File: src/rtl/ps2_key_event_queue.sv
// ps2_key_event_queue: merges decoded key events (toggle-strobed) and raw
// PS/2 set-2 scan bytes (E0/F0 prefix parsing) into one FIFO. The FIFO is
// replayed onto the 11-bit ps2_key bus with a minimum spacing between updates.
// Optional feature macro: PS2_KEY_REPEAT_FILTER_EN. When defined, typematic
// repeats of the last accepted make are discarded before the FIFO.
module ps2_key_event_queue #(
  parameter  int DEPTH      = 8,
  parameter  int GAP_CYCLES = 16,
  localparam int LVL_W      = $clog2(DEPTH) + 1
) (
  input  logic             clk,
  input  logic             reset,
  input  logic             ev_strobe,
  input  logic [7:0]       ev_code,
  input  logic             ev_ext,
  input  logic             ev_pressed,
  input  logic             raw_valid,
  input  logic [7:0]       raw_byte,
  output logic [10:0]      ps2_key,
  output logic             overflow,
  output logic [LVL_W-1:0] level
);

  localparam int AW = $clog2(DEPTH);
  localparam int GW = (GAP_CYCLES > 0) ? $clog2(GAP_CYCLES + 1) : 1;

  // Entry layout is {pressed, ext, code}, matching ps2_key[9:0].
  logic [9:0]       mem_q [DEPTH];
  logic [AW-1:0]    wr_ptr_q, rd_ptr_q;
  logic [LVL_W-1:0] level_q;
  logic [GW-1:0]    gap_q;
  logic [10:0]      key_q;
  logic             ovf_q;
  logic             ev_last_q;
  logic             ext_q, brk_q;
  logic             skid_vld_q;
  logic [9:0]       skid_q;

  logic       ev_fire, raw_is_pfx, raw_fire;
  logic [9:0] ev_entry, raw_entry, wr_entry;
  logic       wr_req, skid_drain, filt_hit, push_req, push_ok, pop, full;
  logic       drop_fifo, skid_load, drop_skid;

  assign ev_fire    = (ev_strobe != ev_last_q);
  assign ev_entry   = {ev_pressed, ev_ext, ev_code};
  assign raw_is_pfx = (raw_byte == 8'hE0) || (raw_byte == 8'hF0);
  assign raw_fire   = raw_valid && !raw_is_pfx;
  assign raw_entry  = {~brk_q, ext_q, raw_byte};

  // Event port has priority for the single FIFO write slot; the skid waits.
  assign wr_req     = ev_fire || skid_vld_q;
  assign wr_entry   = ev_fire ? ev_entry : skid_q;
  assign skid_drain = skid_vld_q && !ev_fire;

`ifdef PS2_KEY_REPEAT_FILTER_EN
  logic       rep_vld_q;
  logic [8:0] rep_q;
  // A make identical to the last accepted make (no break since) is a repeat.
  assign filt_hit = wr_entry[9] && rep_vld_q && (wr_entry[8:0] == rep_q);

  // Track the last accepted make; its break re-arms the filter.
  always_ff @(posedge clk) begin
    if (reset) begin
      rep_vld_q <= 1'b0;
      rep_q     <= '0;
    end else if (push_ok) begin
      if (wr_entry[9]) begin
        rep_vld_q <= 1'b1;
        rep_q     <= wr_entry[8:0];
      end else if (wr_entry[8:0] == rep_q) begin
        rep_vld_q <= 1'b0;
      end
    end
  end
`else
  assign filt_hit = 1'b0;
`endif

  assign full      = (level_q == LVL_W'(DEPTH));
  assign pop       = (level_q != '0) && (gap_q == '0);
  assign push_req  = wr_req && !filt_hit;
  // A pop frees the slot in the same edge, so full+pop still accepts a push.
  assign push_ok   = push_req && (!full || pop);
  assign drop_fifo = push_req && full && !pop;
  assign skid_load = raw_fire && (!skid_vld_q || skid_drain);
  assign drop_skid = raw_fire && skid_vld_q && !skid_drain;

  // Raw parser prefix flags and the one-entry skid ahead of the FIFO.
  always_ff @(posedge clk) begin
    if (reset) begin
      ext_q      <= 1'b0;
      brk_q      <= 1'b0;
      skid_vld_q <= 1'b0;
      skid_q     <= '0;
    end else begin
      if (raw_valid) begin
        if (raw_byte == 8'hE0)      ext_q <= 1'b1;
        else if (raw_byte == 8'hF0) brk_q <= 1'b1;
        else begin
          ext_q <= 1'b0;
          brk_q <= 1'b0;
        end
      end
      if (skid_load) begin
        skid_vld_q <= 1'b1;
        skid_q     <= raw_entry;
      end else if (skid_drain) begin
        skid_vld_q <= 1'b0;
      end
    end
  end

  // Event strobe edge detect; reset re-syncs to the live strobe level.
  always_ff @(posedge clk) begin
    if (reset) ev_last_q <= ev_strobe;
    else       ev_last_q <= ev_strobe;
  end

  // FIFO storage; contents need no reset since level gates every read.
  always_ff @(posedge clk) begin
    if (push_ok) mem_q[wr_ptr_q] <= wr_entry;
  end

  // FIFO pointers, occupancy, sticky overflow.
  always_ff @(posedge clk) begin
    if (reset) begin
      wr_ptr_q <= '0;
      rd_ptr_q <= '0;
      level_q  <= '0;
      ovf_q    <= 1'b0;
    end else begin
      if (push_ok) wr_ptr_q <= wr_ptr_q + 1'b1;
      if (pop)     rd_ptr_q <= rd_ptr_q + 1'b1;
      case ({push_ok, pop})
        2'b10:   level_q <= level_q + 1'b1;
        2'b01:   level_q <= level_q - 1'b1;
        default: level_q <= level_q;
      endcase
      if (drop_fifo || drop_skid) ovf_q <= 1'b1;
    end
  end

  // Replay: pop onto ps2_key, flip the toggle bit, then hold off GAP_CYCLES.
  always_ff @(posedge clk) begin
    if (reset) begin
      key_q <= '0;
      gap_q <= '0;
    end else if (pop) begin
      key_q <= {~key_q[10], mem_q[rd_ptr_q]};
      gap_q <= GW'(GAP_CYCLES);
    end else if (gap_q != '0) begin
      gap_q <= gap_q - 1'b1;
    end
  end

  assign ps2_key  = key_q;
  assign overflow = ovf_q;
  assign level    = level_q;

endmodule

File: config.mk
export PLATFORM = ihp-sg13g2
export DESIGN_NAME = ps2_key_event_queue
export DESIGN_NICKNAME = d
export VERILOG_FILES = /design/src/rtl/ps2_key_event_queue.sv
export SDC_FILE = /design/constraint.sdc
export NUM_CORES = 1
export LEC_CHECK = 0
export BUFFER_PORTS_ARGS = -buffer_cell sg13g2_buf_2
export CAP_MARGIN = 20
export CELL_PAD_IN_SITES_DETAIL_PLACEMENT = 1
export CELL_PAD_IN_SITES_GLOBAL_PLACEMENT = 1
export CORE_UTILIZATION = 51
export DETAILED_ROUTE_END_ITERATION = 12
export GPL_TIMING_DRIVEN = 0
export PLACE_DENSITY = 0.93
export SYNTH_ARGS = -nofsm -noshare
export SYNTH_HDL_FRONTEND = slang
export SYNTH_SLANG_ARGS = --single-unit
File: constraint.sdc
create_clock -name clk -period 1.8 [get_ports clk]
set_clock_uncertainty 0.2 [all_clocks]
set_input_delay 0.27 -clock clk [delete_from_list [all_inputs] [get_ports clk]]
set_output_delay 0.27 -clock clk [all_outputs]
set_load 0.03 [all_outputs]
Word level (Yosys, flattened, before mapping)
Memories as Yosys holds them, arrays and structs flattened. A register that Yosys moved wholly into a read port is not among the register bits.
Index checks and enable logic that the tools add are counted.
{"block": "classes", "add_sub_neg": 5, "n_eq_ne": 7, "muxes": 11, "n_bitwise": 3, "reduce_logical": 29}
{"operator": "== test 8 bit (second input constant)", "count": 2}
{"operator": "two-way mux 10 bit", "count": 1}
{"operator": "two-way mux 5 bit", "count": 2}
{"operator": "logical AND 1 bit", "count": 9}
{"operator": "one-hot mux 4 bit (2 select lines)", "count": 1}
{"operator": "two-way mux 1 bit", "count": 7}
{"operator": "adder 3 x 1 -> 3 bit (second input constant)", "count": 2}
{"operator": "zero test 1 bit", "count": 6}
{"operator": "nonzero test 2 bit", "count": 3}
{"operator": "zero test 5 bit", "count": 1}
{"operator": "logical OR 1 bit", "count": 5}
{"operator": "nonzero test 5 bit", "count": 1}
{"operator": "subtractor 5 x 1 -> 5 bit (second input constant)", "count": 1}
{"operator": "adder 4 x 1 -> 4 bit (second input constant)", "count": 1}
{"operator": "== test 4 bit (second input constant)", "count": 1}
{"operator": "AND reduction 2 bit", "count": 2}
{"operator": "nonzero test 4 bit", "count": 1}
{"operator": "subtractor 4 x 1 -> 4 bit (second input constant)", "count": 1}
{"operator": "NOT 1 bit", "count": 3}
{"operator": "== test 2 x 1 -> 1 bit (second input constant)", "count": 1}
{"operator": "== test 2 bit (second input constant)", "count": 1}
{"operator": "!= test 2 bit (second input constant)", "count": 1}
{"operator": "OR reduction 2 bit", "count": 1}
{"operator": "!= test 1 bit", "count": 1}
{"block": "word_totals", "ff_bits": 41, "ram_bits": 80, "inputBits": 22, "out_inout_bits": 16, "word_cells": 68, "mem_count": 1}
{"memory": "mem_q", "words": 8, "width": 10, "rd": 1, "rd_ports_with_merged_regs": 1, "wr": 1, "line_no": "28", "text": "logic [9:0] mem_q [DEPTH];"}

Depth between registers and ports, before layout
Gate-level depths: netlist of run 1.
{"block": "depth", "word_depth": 7, "ltp_mapped": 8, "mapped_depth_nobuf": 5}

Least setup slack after synthesis of run 1
Ideal clock, no wire load.
{"block": "synth_timing", "path_type": "flip-flop to flip-flop", "start": "register level_q[1], in the netlist level[1]", "end": "memory mem_q[1][0]", "setup_time_ns": 0.122, "arrival_ns": 1.188, "slack_ns": 0.290, "path_stages_with_launch": 9, "period_less_slack_ns": 1.510, "path_cell_list": "dfrbpq_1 -> buf_2 -> nor3_1 -> and2_1 -> a21oi_2 -> buf_4 -> nand4_1 -> buf_4 -> mux2_1"}
{"block": "synth_between", "elab_chain_len": 6}
{"element": "start, declared", "line_no": "30", "text": "logic [LVL_W-1:0] level_q;"}
{"element": "start signal, assigned", "line_no": "135", "text": "2'b10: level_q <= level_q + 1'b1;"}
{"element": "start signal, assigned", "line_no": "136", "text": "2'b01: level_q <= level_q - 1'b1;"}
{"element": "start signal, assigned", "line_no": "137", "text": "default: level_q <= level_q;"}
{"element": "== test 4 bit or nonzero test 4 bit (tied branches)", "line_no": "79, 80"}
{"element": "zero test 1 bit or logical AND 1 bit (tied branches)", "line_no": "83, 80"}
{"element": "logical OR 1 bit (*)", "line_no": "83", "text": "assign push_ok = push_req && (!full || pop);"}
{"element": "logical AND 1 bit (*)", "line_no": "83"}
{"element": "two-way mux 1 bit (*)", "line_no": "121", "text": "if (push_ok) mem_q[wr_ptr_q] <= wr_entry;"}
{"element": "two-way mux 1 bit (implied by the code) (*)", "line_no": "121"}
{"element": "end, declared", "line_no": "28"}
Mark *: on every way between the ends. The rest lies on a longest branch, timed or not.

==> results_tabular.tex, run 1 <==
\begin{tabular}{lr}
\hline
Metric & Value \\
\hline
\multicolumn{2}{l}{\textbf{Worst setup path}} \\
\quad Cell type with the highest occurrence count on the critical path & sg13g2\_buf\_1 \\
\quad Largest fanout on the critical path & 8 \\
\quad Worst reg-to-reg setup slack & 0.06 ns \\
\quad Startpoint type of the worst setup path & flip-flop \\
\quad Worst-path cell chain & buf\_1 -> buf\_1 -> buf\_2 -> mux4\_1 -> o21ai\_1 -> a21oi\_1 \\
\quad Data required time of the worst path & 1.84 ns \\
\quad Highest cell delay on the worst timing path & 0.30 ns \\
\quad Setup Crit Path Kind & reg -> reg \\
\quad Worst Setup End Kind & flip-flop \\
\quad Max stage delay cell, worst path & sg13g2\_mux4\_1 \\
\quad Data arrival time at the worst-slack endpoint & 1.78 ns \\
\multicolumn{2}{l}{\textbf{Placed design}} \\
\quad Placed insts & 627 \\
\quad Final weighted congestion in routability-driven placement & 0.462 \\
\quad Worst Setup Slack post-DPL & -0.433 ns \\
\quad Detailed placement HPWL & 15.9 mm \\
\quad Post-detailed-placement cell area & 11700 um\^{}2 \\
\quad \# port buffers & 35 \\
\multicolumn{2}{l}{\textbf{Run}} \\
\quad Max-cap viol count & 0 \\
\multicolumn{2}{l}{\textbf{Finish}} \\
\quad Post-route non-filler standard cell count & 699 \\
\quad Post-layout net count & 716 \\
\quad Post-route core utilization & 0.686 \\
\quad Leading cell types in the layout, fill and taps excluded & sg13g2\_tiehi (121), sg13g2\_dfrbpq\_1 (118), sg13g2\_mux2\_1 (98), sg13g2\_buf\_2 (46), sg13g2\_buf\_1 (41) \\
\quad Area of all placed cells without fillers & 13600 um\^{}2 \\
\quad Antenna diode instance count & 0 \\
\quad Final-layout fill cell count & 1125 \\
\quad Post-synthesis to final-layout area growth & 31.6\% \\
\quad Most common cell after layout, fill and taps aside & sg13g2\_tiehi \\
\quad Fraction of final layout cells sized beyond drive strength 1 & 0.175 \\
\multicolumn{2}{l}{\textbf{Clocking}} \\
\quad Clock latency of the later-clocked register in the worst-skew pair & 0.37 ns \\
\quad TritonCTS clock tree & built \\
\quad CTS Root Buffer Type & sg13g2\_buf\_8 \\
\quad CTS buffer count & 49 \\
\quad H-tree depth reported by CTS & 5 \\
\quad Total number of clock tree sinks & 121 \\
\quad Clock slew at reported path FFs & 0.03 ns \\
\quad Maximum clock path buffer count & 3 \\
\multicolumn{2}{l}{\textbf{Timing}} \\
\quad Fmax & 576 MHz \\
\quad Worst path setup slack after routing & 0.0640 ns \\
\quad Worst relative slew slack & 0.848 \\
\quad Tcrit/Tclk final & 0.964 \\
\quad Number of max-fanout violations in the final report & 1 \\
\quad Final Hold Slack & 0.0482 ns \\
\quad Max-slew violation count & 0 \\
\quad Clock period minus final worst setup slack & 1.74 ns \\
\quad Setup TNS after final layout & 0 ns \\
\quad Transition time at the pin with the least slew margin & 0.382 ns \\
\quad Setup-violating endpoint count in the final report & 0 \\
\quad Final hold violations & 0 \\
\multicolumn{2}{l}{\textbf{GRT}} \\
\quad First-pass GRT wire length & 42.5 mm \\
\quad Via count of the first global-routing pass & 4903 \\
\quad Aggregate global-route resource usage & 0.127 \\
\quad Initial antenna violation count & 0 \\
\quad Gr ovfl total & 0 \\
\quad Pin count of the biggest net entering global routing & 17 \\
\multicolumn{2}{l}{\textbf{Detailed routing}} \\
\quad Total DRC errors in the routed layout & 0 \\
\quad Post-DR wirelength/cell & 41.7 um \\
\quad Final antenna-violating net count & 0 \\
\quad Post-Route WL & 29.2 mm \\
\quad Via count of the routed design & 4703 \\
\quad Number of vias per cell after detailed routing & 6.73 \\
\quad Detailed router's first-iteration violation count & 409 \\
\quad Pre-Repair DR Iteration Count & 4 \\
\multicolumn{2}{l}{\textbf{Pwr}} \\
\quad Worst voltage drop across the vdd grid & 0.00743 V \\
\quad Ratio of total power to cell area & 839 nW/um\^{}2 \\
\quad Post-layout power & 11.4 mW \\
\quad Leakage power total & 420 nW \\
\multicolumn{2}{l}{\textbf{Synth}} \\
\quad Post-Synthesis Cell Area & 10400 um\^{}2 \\
\quad Post-synth top area share & 0.572 \\
\quad Number of register bits inferred by synthesis & 121 \\
\quad Share of the synthesized netlist area taken by xor and xnor gates & 0.0126 \\
\quad Total of warnings raised by yosys & 1 \\
\quad Synth Flop Type & sg13g2\_dfrbpq\_1 \\
\quad Share of the synthesized area in compound gates (AO/OA/AOI/OAI) & 0.0448 \\
\quad Multiplexer share of the synthesized area & 0.245 \\
\quad Post-synth top area cell & sg13g2\_dfrbpq\_1 \\
\quad Top area cells in the synthesized netlist & sg13g2\_dfrbpq\_1 (57\%), sg13g2\_mux2\_1 (17\%), sg13g2\_mux4\_1 (7.4\%) \\
\quad Gate Count Post-Synth & 447 \\
\quad Number of different library cells in the post-synthesis netlist & 28 \\
\quad Synthesized area divided by synthesized cell count & 23.2 um\^{}2 \\
\quad Share of synthesized cell area in and, or, nand and nor gates & 0.0841 \\
\quad Sequential area share after synthesis & 0.572 \\
\quad Dominant combinational cell family by area after synthesis & multiplexers \\
\multicolumn{2}{l}{\textbf{Floorplan}} \\
\quad Core area & 19900 um\^{}2 \\
\quad Io pins & 38 \\
\quad Inserted tap cell count & 0 \\
\quad Die extent in y & 178 um \\
\quad Horizontal die dimension & 178 um \\
\quad Initial cell density of the core & 0.521 \\
\quad Die Area & 31500 um\^{}2 \\
\quad Number of rows in the core area & 37 \\
\multicolumn{2}{l}{\textbf{Outcome}} \\
\quad Status & finished with violations \\
\quad Violations in the final reports & max-fanout violations \\
\multicolumn{2}{l}{\textbf{Worst hold path}} \\
\quad Hold Path Class & in -> reg \\
\hline
\end{tabular}
-- power by group --
group / internal, mW / total [mW] / switching [mW]
clock network: 2.64 / 3.83 / 1.19
registers: 4.74 / 5.09 / 0.349
logic: 1.28 / 2.52 / 1.24
-- cell type report --
class | instances | area (um^2) | area share
sequential | 121 | 5930 | 0.435
multi-input combinational | 276 | 4020 | 0.295
clock buffer | 49 | 1500 | 0.110
tie | 121 | 878 | 0.0644
timing repair buffer | 76 | 842 | 0.0618
buffer | 41 | 372 | 0.0273
inverter | 8 | 43.5 | 0.00320
clock inverter | 7 | 38.1 | 0.00280
-- layer usage --
metal,global-route usage,routed length (um)
Metal5,0,37
Metal4,0.0111,2160
Metal3,0.172,10900
Metal2,0.348,16100
-- worst paths after layout --
path	from	endpoint	depth (start not counted)
max	rd_ptr_q[0]	ps2_key[0]	6
max reg2reg	rd_ptr_q[0]	ps2_key[0]	6
min reg2reg	gap_q[0]	gap_q[0]	1
min	raw_valid	skid_q[0]	3
-- synth_stat cells (all sizes together), types with 3 or more instances --
cell / number
a21oi: 24
and2: 10
buf: 41
dfrbpq: 121
inv: 8
mux2: 98
mux4: 20
nand2: 18
nand2b: 11
nand3: 15
nand4: 7
nor2: 21
nor3: 10
nor4: 3
o21ai: 24
xnor2: 5
xor2: 4
-- timing repair --
action                                  in CTS  in global routing
hold buffers                                10                  0
resized for setup                           23                 15
hold endpoints to repair                    11                  0
pin swaps                                    2                  3
endpoints found under the setup margin      92                 80
setup buffers                                3                  3
-- worst max-delay path, delay by kind of cell (launching register included) --
family	cells	cell delay (ns)
buffers and inverters	3	0.69
multiplexers	1	0.30
flip-flops	1	0.17
AO/OA/AOI/OAI	2	0.25
-- cells by family (layout without fill, tap and decap cells) --
| kind of cell | Yosys count | count (layout) |
|---|---|---|
| xor gates and xnor gates | 9 | 9 |
| other | 1 | 121 |
| buffers and inverters | 49 | 181 |
| and+or+nand+nor | 99 | 99 |
| muxes | 118 | 118 |
| DFF | 121 | 121 |
| AOI/OAI and AO/OA | 50 | 50 |
-- sequential cells by signal (all words and copies together), names as in the netlist --
name / count
ev_last_q: 1
level: 4
rd_ptr_q: 3
brk_q: 1
gap_q: 5
skid_vld_q: 1
overflow: 1
wr_ptr_q: 3
skid_q: 10
ps2_key: 11
ext_q: 1
mem_q: 80
Power figures use the tool's default switching activity.
==> inputs of run 2 (changes only) <==
--- a/config.mk
+++ b/config.mk
@@ -13,6 +13,7 @@
 export DETAILED_ROUTE_END_ITERATION = 12
 export GPL_TIMING_DRIVEN = 0
 export PLACE_DENSITY = 0.93
+export SETUP_SLACK_MARGIN = 0.5
 export SYNTH_ARGS = -nofsm -noshare
 export SYNTH_HDL_FRONTEND = slang
 export SYNTH_SLANG_ARGS = --single-unit
==> run 2 against run 1 <==
Compared with the run above: the flow finishes with violations (max-fanout violations, negative setup slack); clock-buffer cell count did not move; global-route usage increased by 1.4 points; utilization grew 6.6 points; wire length grew 23%; non-clock buffer count rose by 61; die area stayed put.
==> results_tabular.tex, run 2 (same netlist as run 1, synthesis figures left out) <==
\begin{tabular}{lr}
\hline
Metric & Value \\
\hline
\multicolumn{2}{l}{\textbf{Detailed routing}} \\
\quad Number of vias per cell after detailed routing & 7.13 (was 6.73) \\
\quad Post-Route WL & 35.9 mm (was 29.2 mm) \\
\quad Pre-Repair DR Iteration Count & 5 (was 4) \\
\quad Detailed router's first-iteration violation count & 511 (was 409) \\
\quad Total DRC errors in the routed layout & 0 (unchanged) \\
\quad Metal2 Routed Length & 19.5 mm (was 16.1 mm) \\
\quad Routed length on Metal3 & 12.7 mm (was 10.9 mm) \\
\quad Detailed-routed wire length on Metal4 & 3.72 mm (was 2.16 mm) \\
\quad Via count of the routed design & 5422 (was 4703) \\
\quad Final antenna-violating net count & 0 (unchanged) \\
\quad Post-DR wirelength/cell & 47.3 um (was 41.7 um) \\
\multicolumn{2}{l}{\textbf{Finish}} \\
\quad Leading cell types in the layout, fill and taps excluded & sg13g2\_tiehi (121), sg13g2\_dfrbpq\_1 (114), sg13g2\_mux2\_1 (97), sg13g2\_buf\_8 (60), sg13g2\_buf\_1 (59) (was sg13g2\_tiehi (121), sg13g2\_dfrbpq\_1 (118), sg13g2\_mux2\_1 (98), sg13g2\_buf\_2 (46), sg13g2\_buf\_1 (41)) \\
\quad Final-layout fill cell count & 1036 (was 1125) \\
\quad Post-synthesis to final-layout area growth & 44.3\% (was 31.6\%) \\
\quad Register with the highest flop count & mem\_q (unchanged) \\
\quad Post-route core utilization & 0.752 (was 0.686) \\
\quad Antenna diode instance count & 0 (unchanged) \\
\quad Post-route non-filler standard cell count & 760 (was 699) \\
\quad Post-layout net count & 777 (was 716) \\
\quad Fraction of final layout cells sized beyond drive strength 1 & 0.254 (was 0.175) \\
\quad Most common cell after layout, fill and taps aside & sg13g2\_tiehi (unchanged) \\
\quad Max FFs per register & 80 (unchanged) \\
\multicolumn{2}{l}{\textbf{GRT}} \\
\quad Initial antenna violation count & 0 (unchanged) \\
\quad First-pass GRT wire length & 46.6 mm (was 42.5 mm) \\
\quad Pin count of the biggest net entering global routing & 17 (unchanged) \\
\quad Aggregate global-route resource usage & 0.141 (was 0.127) \\
\quad Via count of the first global-routing pass & 5204 (was 4903) \\
\quad Gr ovfl total & 0 (unchanged) \\
\multicolumn{2}{l}{\textbf{Placed design}} \\
\quad \# port buffers & 35 (unchanged) \\
\quad Final weighted congestion in routability-driven placement & 0.473 (was 0.462) \\
\quad Detailed placement HPWL & 16.5 mm (was 15.9 mm) \\
\quad Placed insts & 627 (unchanged) \\
\multicolumn{2}{l}{\textbf{Pwr}} \\
\quad Post-layout power & 12.6 mW (was 11.4 mW) \\
\quad Leakage power total & 367 nW (was 420 nW) \\
\quad Worst voltage drop across the vdd grid & 0.0172 V (was 0.00743 V) \\
\quad Ratio of total power to cell area & 845 nW/um\^{}2 (was 839 nW/um\^{}2) \\
\multicolumn{2}{l}{\textbf{Timing}} \\
\quad Tcrit/Tclk final & 1.05 (was 0.964) \\
\quad Transition time at the pin with the least slew margin & 0.338 ns (was 0.382 ns) \\
\quad RSZ-0062 raised after global routing & true \\
\quad Worst relative slew slack & 0.865 (was 0.848) \\
\quad Fmax & 528 MHz (was 576 MHz) \\
\quad Max-slew violation count & 0 (unchanged) \\
\quad Clock period minus final worst setup slack & 1.89 ns (was 1.74 ns) \\
\quad Final hold violations & 0 (unchanged) \\
\quad Number of max-fanout violations in the final report & 1 (unchanged) \\
\quad Worst path setup slack after routing & -0.0922 ns (was 0.0640 ns) \\
\quad Setup-violating endpoint count in the final report & 38 (was 0) \\
\multicolumn{2}{l}{\textbf{Floorplan}} \\
\quad Die Area & 31500 um\^{}2 (unchanged) \\
\quad Number of rows in the core area & 37 (unchanged) \\
\quad Io pins & 38 (unchanged) \\
\quad Horizontal die dimension & 178 um (unchanged) \\
\quad Initial cell density of the core & 0.521 (unchanged) \\
\quad Die extent in y & 178 um (unchanged) \\
\quad Core area & 19900 um\^{}2 (unchanged) \\
\quad Inserted tap cell count & 0 (unchanged) \\
\multicolumn{2}{l}{\textbf{Clocking}} \\
\quad Clock slew at reported path FFs & 0.03 ns (about the same) \\
\quad TritonCTS clock tree & built (unchanged) \\
\quad Maximum clock path buffer count & 3 (unchanged) \\
\quad Clock latency of the later-clocked register in the worst-skew pair & 0.38 ns (was 0.37 ns) \\
\quad CTS buffer count & 49 (unchanged) \\
\quad H-tree depth reported by CTS & 5 (unchanged) \\
\quad Total number of clock tree sinks & 121 (unchanged) \\
\quad CTS Root Buffer Type & sg13g2\_buf\_8 (unchanged) \\
\multicolumn{2}{l}{\textbf{Worst setup path}} \\
\quad Endpoint of the worst register-to-register path & mem\_q[4][4] (was ps2\_key[0]) \\
\quad Setup Crit Path Kind & reg -> reg (unchanged) \\
\quad Worst R2R Path Depth & 10 (was 6) \\
\quad Worst reg-to-reg setup slack & -0.09 ns (was 0.06 ns) \\
\quad Data required time of the worst path & 1.84 ns (about the same) \\
\quad Critical R2R Launch & gap\_q[2] (was rd\_ptr\_q[0]) \\
\quad Worst Setup End Kind & flip-flop (unchanged) \\
\quad Startpoint type of the worst setup path & flip-flop (unchanged) \\
\quad Data arrival time at the worst-slack endpoint & 1.93 ns (was 1.78 ns) \\
\quad Largest fanout on the critical path & 8 (unchanged) \\
\multicolumn{2}{l}{\textbf{Outcome}} \\
\quad Violations in the final reports & max-fanout violations, negative setup slack (was max-fanout violations) \\
\quad Status & finished with violations (unchanged) \\
\multicolumn{2}{l}{\textbf{Run}} \\
\quad Max-cap viol count & 0 (unchanged) \\
\multicolumn{2}{l}{\textbf{Worst hold path}} \\
\quad Hold Path Class & in -> reg (unchanged) \\
\quad Startpoint of the worst hold path & raw\_valid (unchanged) \\
\quad Hold depth & 3 (unchanged) \\
\quad End of the worst hold path & skid\_q[0] (unchanged) \\
\hline
\end{tabular}
==> run 2: cell count changes in the layout (fill, tap and decap cells not counted), moves of 10 or more <==
cell           previous run  this run
sg13g2_buf_8             38        60
sg13g2_buf_1             41        59
sg13g2_buf_2             46        57
sg13g2_buf_16            16        26
==> run 2: final cells by class <==
type / instances / area, um^2 / area share
sequential: 121 / 5940 / 0.397
clock buffer: 49 / 1500 / 0.101
inverter: 8 / 43.5 / 0.00291
multi-input combinational: 276 / 4130 / 0.276
buffer: 41 / 523 / 0.0350
timing repair buffer: 137 / 1890 / 0.127
clock inverter: 7 / 38.1 / 0.00255
tie: 121 / 878 / 0.0587
==> run 2: metrics by stage <==
stage | setup slack [ns] | hold WS, ns | cell area [um^2] | TNS, ns
after detailed placement | -0.399 | 0.103 | 11800 | -23.82
after floorplan | 0.410 | 0.0641 | 11300 | 0
after CTS | 0.214 | 0.00741 | 14700 | 0
final | -0.0922 | 0.0564 | 14900 | -1.58
after global routing | -0.110 | 0.0520 | 14900 | -3.20
after global placement | 0.0889 | 0.0782 | 11600 | 0
==> run 2: worst max-delay path by stage <==
stage	startpoint	to	slack, ns	cells after the start
floorplan	ev_strobe	mem_q[1][0]	0.41	7
global placement	ev_strobe	mem_q[5][7]	0.09	8
detailed placement	ev_strobe	mem_q[1][2]	-0.40	10
CTS	level[0]	mem_q[4][4]	0.21	10
global route	gap_q[2]	gap_q[1]	-0.11	13
finish	gap_q[2]	mem_q[4][4]	-0.09	10
==> run 2: critical path: stages (launching register included) <==
cell and delay (ns):
sg13g2_dfrbpq_2 0.20, sg13g2_nor4_2 0.22, sg13g2_nand2b_1 0.16, sg13g2_buf_2 0.12
sg13g2_a21oi_2 0.11, sg13g2_buf_8 0.11, sg13g2_buf_16 0.07, sg13g2_nand3_1 0.17
sg13g2_buf_4 0.15, sg13g2_buf_16 0.09, sg13g2_mux2_1 0.16
==> run 2: where the power goes <==
group	switching, mW	internal, mW
combinational	1.74	1.88
clock	1.22	2.65
sequential	0.412	4.75
==> run 2: per-layer routing <==
metal   track usage  vias up
Metal1            -     2220
Metal2        0.402     2811
Metal3        0.175      389
Metal4       0.0167        2
Metal5            0        -
==> run 2: repair_timing <==
action	4_1_cts	5_1_grt
cloned	0	0
hold buffers	10	0
pin swaps	21	15
gates resized for setup	118	28
endpoints found under the setup margin	112	116
setup buffers	48	19
endpoints found under the hold margin	12	0
==> inputs of run 3 (changes only) <==
--- a/config.mk
+++ b/config.mk
@@ -5,15 +5,18 @@
 export SDC_FILE = /design/constraint.sdc
 export NUM_CORES = 1
 export LEC_CHECK = 0
+export ABC_AREA = 1
 export BUFFER_PORTS_ARGS = -buffer_cell sg13g2_buf_2
 export CAP_MARGIN = 20
 export CELL_PAD_IN_SITES_DETAIL_PLACEMENT = 1
 export CELL_PAD_IN_SITES_GLOBAL_PLACEMENT = 1
-export CORE_UTILIZATION = 51
+export CORE_UTILIZATION = 49
+export CTS_CLUSTER_DIAMETER = 80
 export DETAILED_ROUTE_END_ITERATION = 12
 export GPL_TIMING_DRIVEN = 0
 export PLACE_DENSITY = 0.93
 export SETUP_SLACK_MARGIN = 0.5
+export SLEW_MARGIN = 5
 export SYNTH_ARGS = -nofsm -noshare
 export SYNTH_HDL_FRONTEND = slang
 export SYNTH_SLANG_ARGS = --single-unit
==> run 3 against run 2 <==
Compared with the run above: the flow still finishes with violations (max-fanout violations, negative setup slack); via count increased by 28%; total power up 2.1%; first-iteration DRC count up 83%; maximum frequency decreased by 5.2%; wire length rose by 33%; clock-buffer cell count grew 2; synthesized cell count up 34%; synthesized area rose by 0.47%; hold slack better by 0.044 ns; die area rose by 3.7%; register-to-register slack lost 0.10 ns; worst setup slack lost 0.10 ns; largest power group unchanged.
==> results_tabular.tex, run 3 <==
\begin{tabular}{lr}
\hline
Metric & Value \\
\hline
\multicolumn{2}{l}{\textbf{Worst setup path}} \\
\quad Critical path buffers and inverters & 6 (was 5) \\
\quad Worst path top cell family by delay & simple AND/OR/NAND/NOR gates (unchanged) \\
\quad Cell type with the highest occurrence count on the critical path & sg13g2\_buf\_16 (unchanged) \\
\quad Max stage delay cell, worst path & sg13g2\_nor3\_2 (was sg13g2\_nor4\_2) \\
\quad Critical R2R Launch & gap\_q[0] (was gap\_q[2]) \\
\quad Worst R2R Path Depth & 14 (was 10) \\
\quad Worst-path cell chain & nor2\_2 -> nand3\_1 -> nor2b\_2 -> buf\_8 -> nand3b\_1 -> nand2\_2 -> inv\_2 -> nand2\_2 -> nor3\_2 -> buf\_8 -> buf\_16 -> buf\_16 -> buf\_16 -> o21ai\_1 (was nor4\_2 -> nand2b\_1 -> buf\_2 -> a21oi\_2 -> buf\_8 -> buf\_16 -> nand3\_1 -> buf\_4 -> buf\_16 -> mux2\_1) \\
\quad Data required time of the worst path & 1.82 ns (was 1.84 ns) \\
\quad Largest fanout on the critical path & 8 (unchanged) \\
\quad Worst reg-to-reg setup slack & -0.20 ns (was -0.09 ns) \\
\quad Worst Setup End Kind & flip-flop (unchanged) \\
\quad Highest cell delay on the worst timing path & 0.20 ns (was 0.22 ns) \\
\quad Setup Crit Path Kind & reg -> reg (unchanged) \\
\quad Endpoint of the worst register-to-register path & mem\_q[0][3] (was mem\_q[4][4]) \\
\quad Data arrival time at the worst-slack endpoint & 2.02 ns (was 1.93 ns) \\
\quad Startpoint type of the worst setup path & flip-flop (unchanged) \\
\multicolumn{2}{l}{\textbf{GRT}} \\
\quad Gr ovfl total & 0 (unchanged) \\
\quad First-pass GRT wire length & 58.6 mm (was 46.6 mm) \\
\quad Aggregate global-route resource usage & 0.169 (was 0.141) \\
\quad Pin count of the biggest net entering global routing & 17 (unchanged) \\
\quad Via count of the first global-routing pass & 6502 (was 5204) \\
\quad Initial antenna violation count & 0 (unchanged) \\
\multicolumn{2}{l}{\textbf{Synth}} \\
\quad Share of the synthesized netlist area taken by xor and xnor gates & 0.00837 (was 0.0126) \\
\quad Multiplexer share of the synthesized area & 0.0767 (was 0.245) \\
\quad Top area cells in the synthesized netlist & sg13g2\_dfrbpq\_1 (57\%), sg13g2\_o21ai\_1 (9.2\%), sg13g2\_mux2\_1 (7.7\%) (was sg13g2\_dfrbpq\_1 (57\%), sg13g2\_mux2\_1 (17\%), sg13g2\_mux4\_1 (7.4\%)) \\
\quad Top cells by count, synth & sg13g2\_dfrbpq\_1 (121), sg13g2\_o21ai\_1 (105), sg13g2\_nand2\_1 (86), sg13g2\_inv\_1 (69), sg13g2\_mux2\_1 (44) (was sg13g2\_dfrbpq\_1 (121), sg13g2\_mux2\_1 (98), sg13g2\_buf\_1 (27), sg13g2\_o21ai\_1 (24), sg13g2\_a21oi\_1 (23)) \\
\quad Synth Flop Type & sg13g2\_dfrbpq\_1 (unchanged) \\
\quad Most instantiated library cell after synthesis & sg13g2\_dfrbpq\_1 (unchanged) \\
\quad Synthesized area divided by synthesized cell count & 17.4 um\^{}2 (was 23.2 um\^{}2) \\
\quad Gate Count Post-Synth & 597 (was 447) \\
\quad Post-Synthesis Cell Area & 10400 um\^{}2 (about the same) \\
\quad Total of warnings raised by yosys & 1 (unchanged) \\
\quad Dominant combinational cell family by area after synthesis & compound AO/OA/AOI/OAI gates (was multiplexers) \\
\quad Share of the synthesized area in compound gates (AO/OA/AOI/OAI) & 0.148 (was 0.0448) \\
\quad Number of different library cells in the post-synthesis netlist & 31 (was 28) \\
\quad Number of register bits inferred by synthesis & 121 (unchanged) \\
\quad Post-synth top area share & 0.570 (was 0.572) \\
\quad Post-synth top area cell & sg13g2\_dfrbpq\_1 (unchanged) \\
\quad Sequential area share after synthesis & 0.570 (was 0.572) \\
\quad Share of synthesized cell area in and, or, nand and nor gates & 0.118 (was 0.0841) \\
\multicolumn{2}{l}{\textbf{Pwr}} \\
\quad Ratio of total power to cell area & 800 nW/um\^{}2 (was 845 nW/um\^{}2) \\
\quad Worst voltage drop across the vdd grid & 0.0131 V (was 0.0172 V) \\
\quad Leakage power total & 334 nW (was 367 nW) \\
\multicolumn{2}{l}{\textbf{Clocking}} \\
\quad CTS buffer count & 49 (unchanged) \\
\quad Clock latency of the later-clocked register in the worst-skew pair & 0.38 ns (about the same) \\
\quad Total number of clock tree sinks & 121 (unchanged) \\
\quad Maximum clock path buffer count & 3 (unchanged) \\
\quad TritonCTS clock tree & built (unchanged) \\
\quad Clock slew at reported path FFs & 0.04 ns (was 0.03 ns) \\
\quad H-tree depth reported by CTS & 5 (unchanged) \\
\quad CTS Root Buffer Type & sg13g2\_buf\_8 (unchanged) \\
\multicolumn{2}{l}{\textbf{Floorplan}} \\
\quad Initial cell density of the core & 0.498 (was 0.521) \\
\quad Die extent in y & 181 um (was 178 um) \\
\quad Core area & 20900 um\^{}2 (was 19900 um\^{}2) \\
\quad Die Area & 32700 um\^{}2 (was 31500 um\^{}2) \\
\quad Horizontal die dimension & 181 um (was 178 um) \\
\quad Number of rows in the core area & 38 (was 37) \\
\quad Io pins & 38 (unchanged) \\
\quad Inserted tap cell count & 0 (unchanged) \\
\multicolumn{2}{l}{\textbf{Timing}} \\
\quad Final Hold Slack & 0.101 ns (was 0.0564 ns) \\
\quad Number of max-fanout violations in the final report & 1 (unchanged) \\
\quad Worst relative slew slack & 0.880 (was 0.865) \\
\quad Fmax & 501 MHz (was 528 MHz) \\
\quad Worst path setup slack after routing & -0.196 ns (was -0.0922 ns) \\
\quad Max-slew violation count & 0 (unchanged) \\
\quad Final hold violations & 0 (unchanged) \\
\quad Clock period minus final worst setup slack & 2.00 ns (was 1.89 ns) \\
\quad Transition time at the pin with the least slew margin & 0.300 ns (was 0.338 ns) \\
\quad Tcrit/Tclk final & 1.11 (was 1.05) \\
\quad RSZ-0062 raised after global routing & true (unchanged) \\
\quad Setup-violating endpoint count in the final report & 85 (was 38) \\
\multicolumn{2}{l}{\textbf{Finish}} \\
\quad Final-layout fill cell count & 1190 (was 1036) \\
\quad Fraction of final layout cells sized beyond drive strength 1 & 0.297 (was 0.254) \\
\quad Leading cell types in the layout, fill and taps excluded & sg13g2\_tiehi (121), sg13g2\_dfrbpq\_1 (116), sg13g2\_o21ai\_1 (105), sg13g2\_buf\_1 (82), sg13g2\_buf\_2 (78) (was sg13g2\_tiehi (121), sg13g2\_dfrbpq\_1 (114), sg13g2\_mux2\_1 (97), sg13g2\_buf\_8 (60), sg13g2\_buf\_1 (59)) \\
\quad Post-route core utilization & 0.772 (was 0.752) \\
\quad Post-route non-filler standard cell count & 963 (was 760) \\
\quad Post-layout net count & 978 (was 777) \\
\quad Most common cell after layout, fill and taps aside & sg13g2\_tiehi (unchanged) \\
\quad Register with the highest flop count & mem\_q (unchanged) \\
\quad Antenna diode instance count & 0 (unchanged) \\
\quad Max FFs per register & 80 (unchanged) \\
\quad Post-synthesis to final-layout area growth & 55.0\% (was 44.3\%) \\
\multicolumn{2}{l}{\textbf{Outcome}} \\
\quad Status & finished with violations (unchanged) \\
\quad Violations in the final reports & max-fanout violations, negative setup slack (unchanged) \\
\multicolumn{2}{l}{\textbf{Detailed routing}} \\
\quad Metal2 Routed Length & 21.8 mm (was 19.5 mm) \\
\quad Routed length on Metal3 & 17.2 mm (was 12.7 mm) \\
\quad Total DRC errors in the routed layout & 0 (unchanged) \\
\quad Pre-Repair DR Iteration Count & 5 (unchanged) \\
\quad Post-DR wirelength/cell & 49.8 um (was 47.3 um) \\
\quad Post-Route WL & 47.9 mm (was 35.9 mm) \\
\quad Number of vias per cell after detailed routing & 7.21 (was 7.13) \\
\quad Detailed router's first-iteration violation count & 936 (was 511) \\
\quad Via count of the routed design & 6946 (was 5422) \\
\quad Final antenna-violating net count & 0 (unchanged) \\
\quad Detailed-routed wire length on Metal4 & 8.50 mm (was 3.72 mm) \\
\multicolumn{2}{l}{\textbf{Worst hold path}} \\
\quad End of the worst hold path & ps2\_key[10] (was skid\_q[0]) \\
\quad Hold depth & 2 (was 3) \\
\quad Hold Path Class & reg -> reg (was in -> reg) \\
\quad Startpoint of the worst hold path & ps2\_key[10] (was raw\_valid) \\
\multicolumn{2}{l}{\textbf{Placed design}} \\
\quad Final weighted congestion in routability-driven placement & 0.469 (was 0.473) \\
\quad Detailed placement HPWL & 18.3 mm (was 16.5 mm) \\
\quad Placed insts & 782 (was 627) \\
\quad \# port buffers & 36 (was 35) \\
\multicolumn{2}{l}{\textbf{Run}} \\
\quad Max-cap viol count & 0 (unchanged) \\
\hline
\end{tabular}
==> run 3: changes by cell type after synthesis, sizes merged, moves of 9 or more <==
cell and change:
o21ai +81, mux2 -54, mux4 -20, nand2 +75, a221oi +16, nor3 +10, inv +62, nand3 -12
and2 -9
==> run 3: how the worst max path moves through the flow <==
stage / cells past startpoint / from / to / slack [ns]
2_1_floorplan: 11 / gap_q[0] / mem_q[1][5] / 0.20
3_3_place_gp: 11 / ev_strobe / mem_q[3][9] / -0.03
3_5_place_dp: 15 / gap_q[0] / mem_q[0][7] / -0.44
4_1_cts: 15 / gap_q[1] / mem_q[3][6] / 0.06
5_1_grt: 14 / gap_q[0] / mem_q[5][3] / -0.28
6_report: 14 / gap_q[0] / mem_q[0][3] / -0.20
==> run 3: metrics by stage <==
step	TNS [ns]	area [um^2]	power (mW)	worst slack (ns)
4_1_cts	0	15500	11.8	0.0568
3_3_place_gp	-0.0805	11700	6.80	-0.0256
3_5_place_dp	-14.39	11900	7.03	-0.435
2_1_floorplan	0	11400	6.31	0.202
5_1_grt	-17.16	16100	13.2	-0.284
6_report	-7.40	16100	12.9	-0.196
==> run 3: cell families after synthesis <==
family,Yosys count
other,1
AOI/OAI and AO/OA,157
buffers and inverters,118
DFF,121
xor gates and xnor gates,6
muxes,44
and+or+nand+nor,150
==> run 3: worst reg2reg max path: cells and delay by family, from the launching register on <==
family | cells | stage delay [ns]
and+or+nand+nor | 7 | 0.80
buffers and inverters | 6 | 0.51
DFF | 1 | 0.19
AOI/OAI and AO/OA | 1 | 0.14
==> run 3: layer usage <==
metal | track usage | up-vias | share of wire
Metal5 | 0 | - | 0.0085
Metal4 | 0.0439 | 33 | 0.18
Metal3 | 0.213 | 757 | 0.36
Metal2 | 0.452 | 3471 | 0.46
Metal1 | - | 2685 | -
==> run 3: power by group <==
part           switching (mW)  total (mW)  internal [mW]
sequential              0.423        5.14           4.72
clock                    1.34        4.00           2.66
combinational            2.13        3.76           1.62
==> run 3: cell type report <==
| class | count | area [um^2] | area share |
|---|---|---|---|
| timing repair buffer | 188 | 2720 | 0.169 |
| clock buffer | 51 | 1520 | 0.0942 |
| buffer | 48 | 693 | 0.0430 |
| tie | 121 | 878 | 0.0545 |
| multi-input combinational | 357 | 3940 | 0.244 |
| clock inverter | 7 | 38.1 | 0.00236 |
| inverter | 70 | 397 | 0.0246 |
| sequential | 121 | 5940 | 0.368 |
==> run 3: repair_timing <==
| item | CTS | global route |
|---|---|---|
| setup buffers | 82 | 28 |
| pin swaps | 34 | 26 |
| endpoints found under the setup margin | 114 | 120 |
| hold buffers | 13 | 0 |
| gates resized for setup | 181 | 69 |
| endpoints found under the hold margin | 14 | 0 |
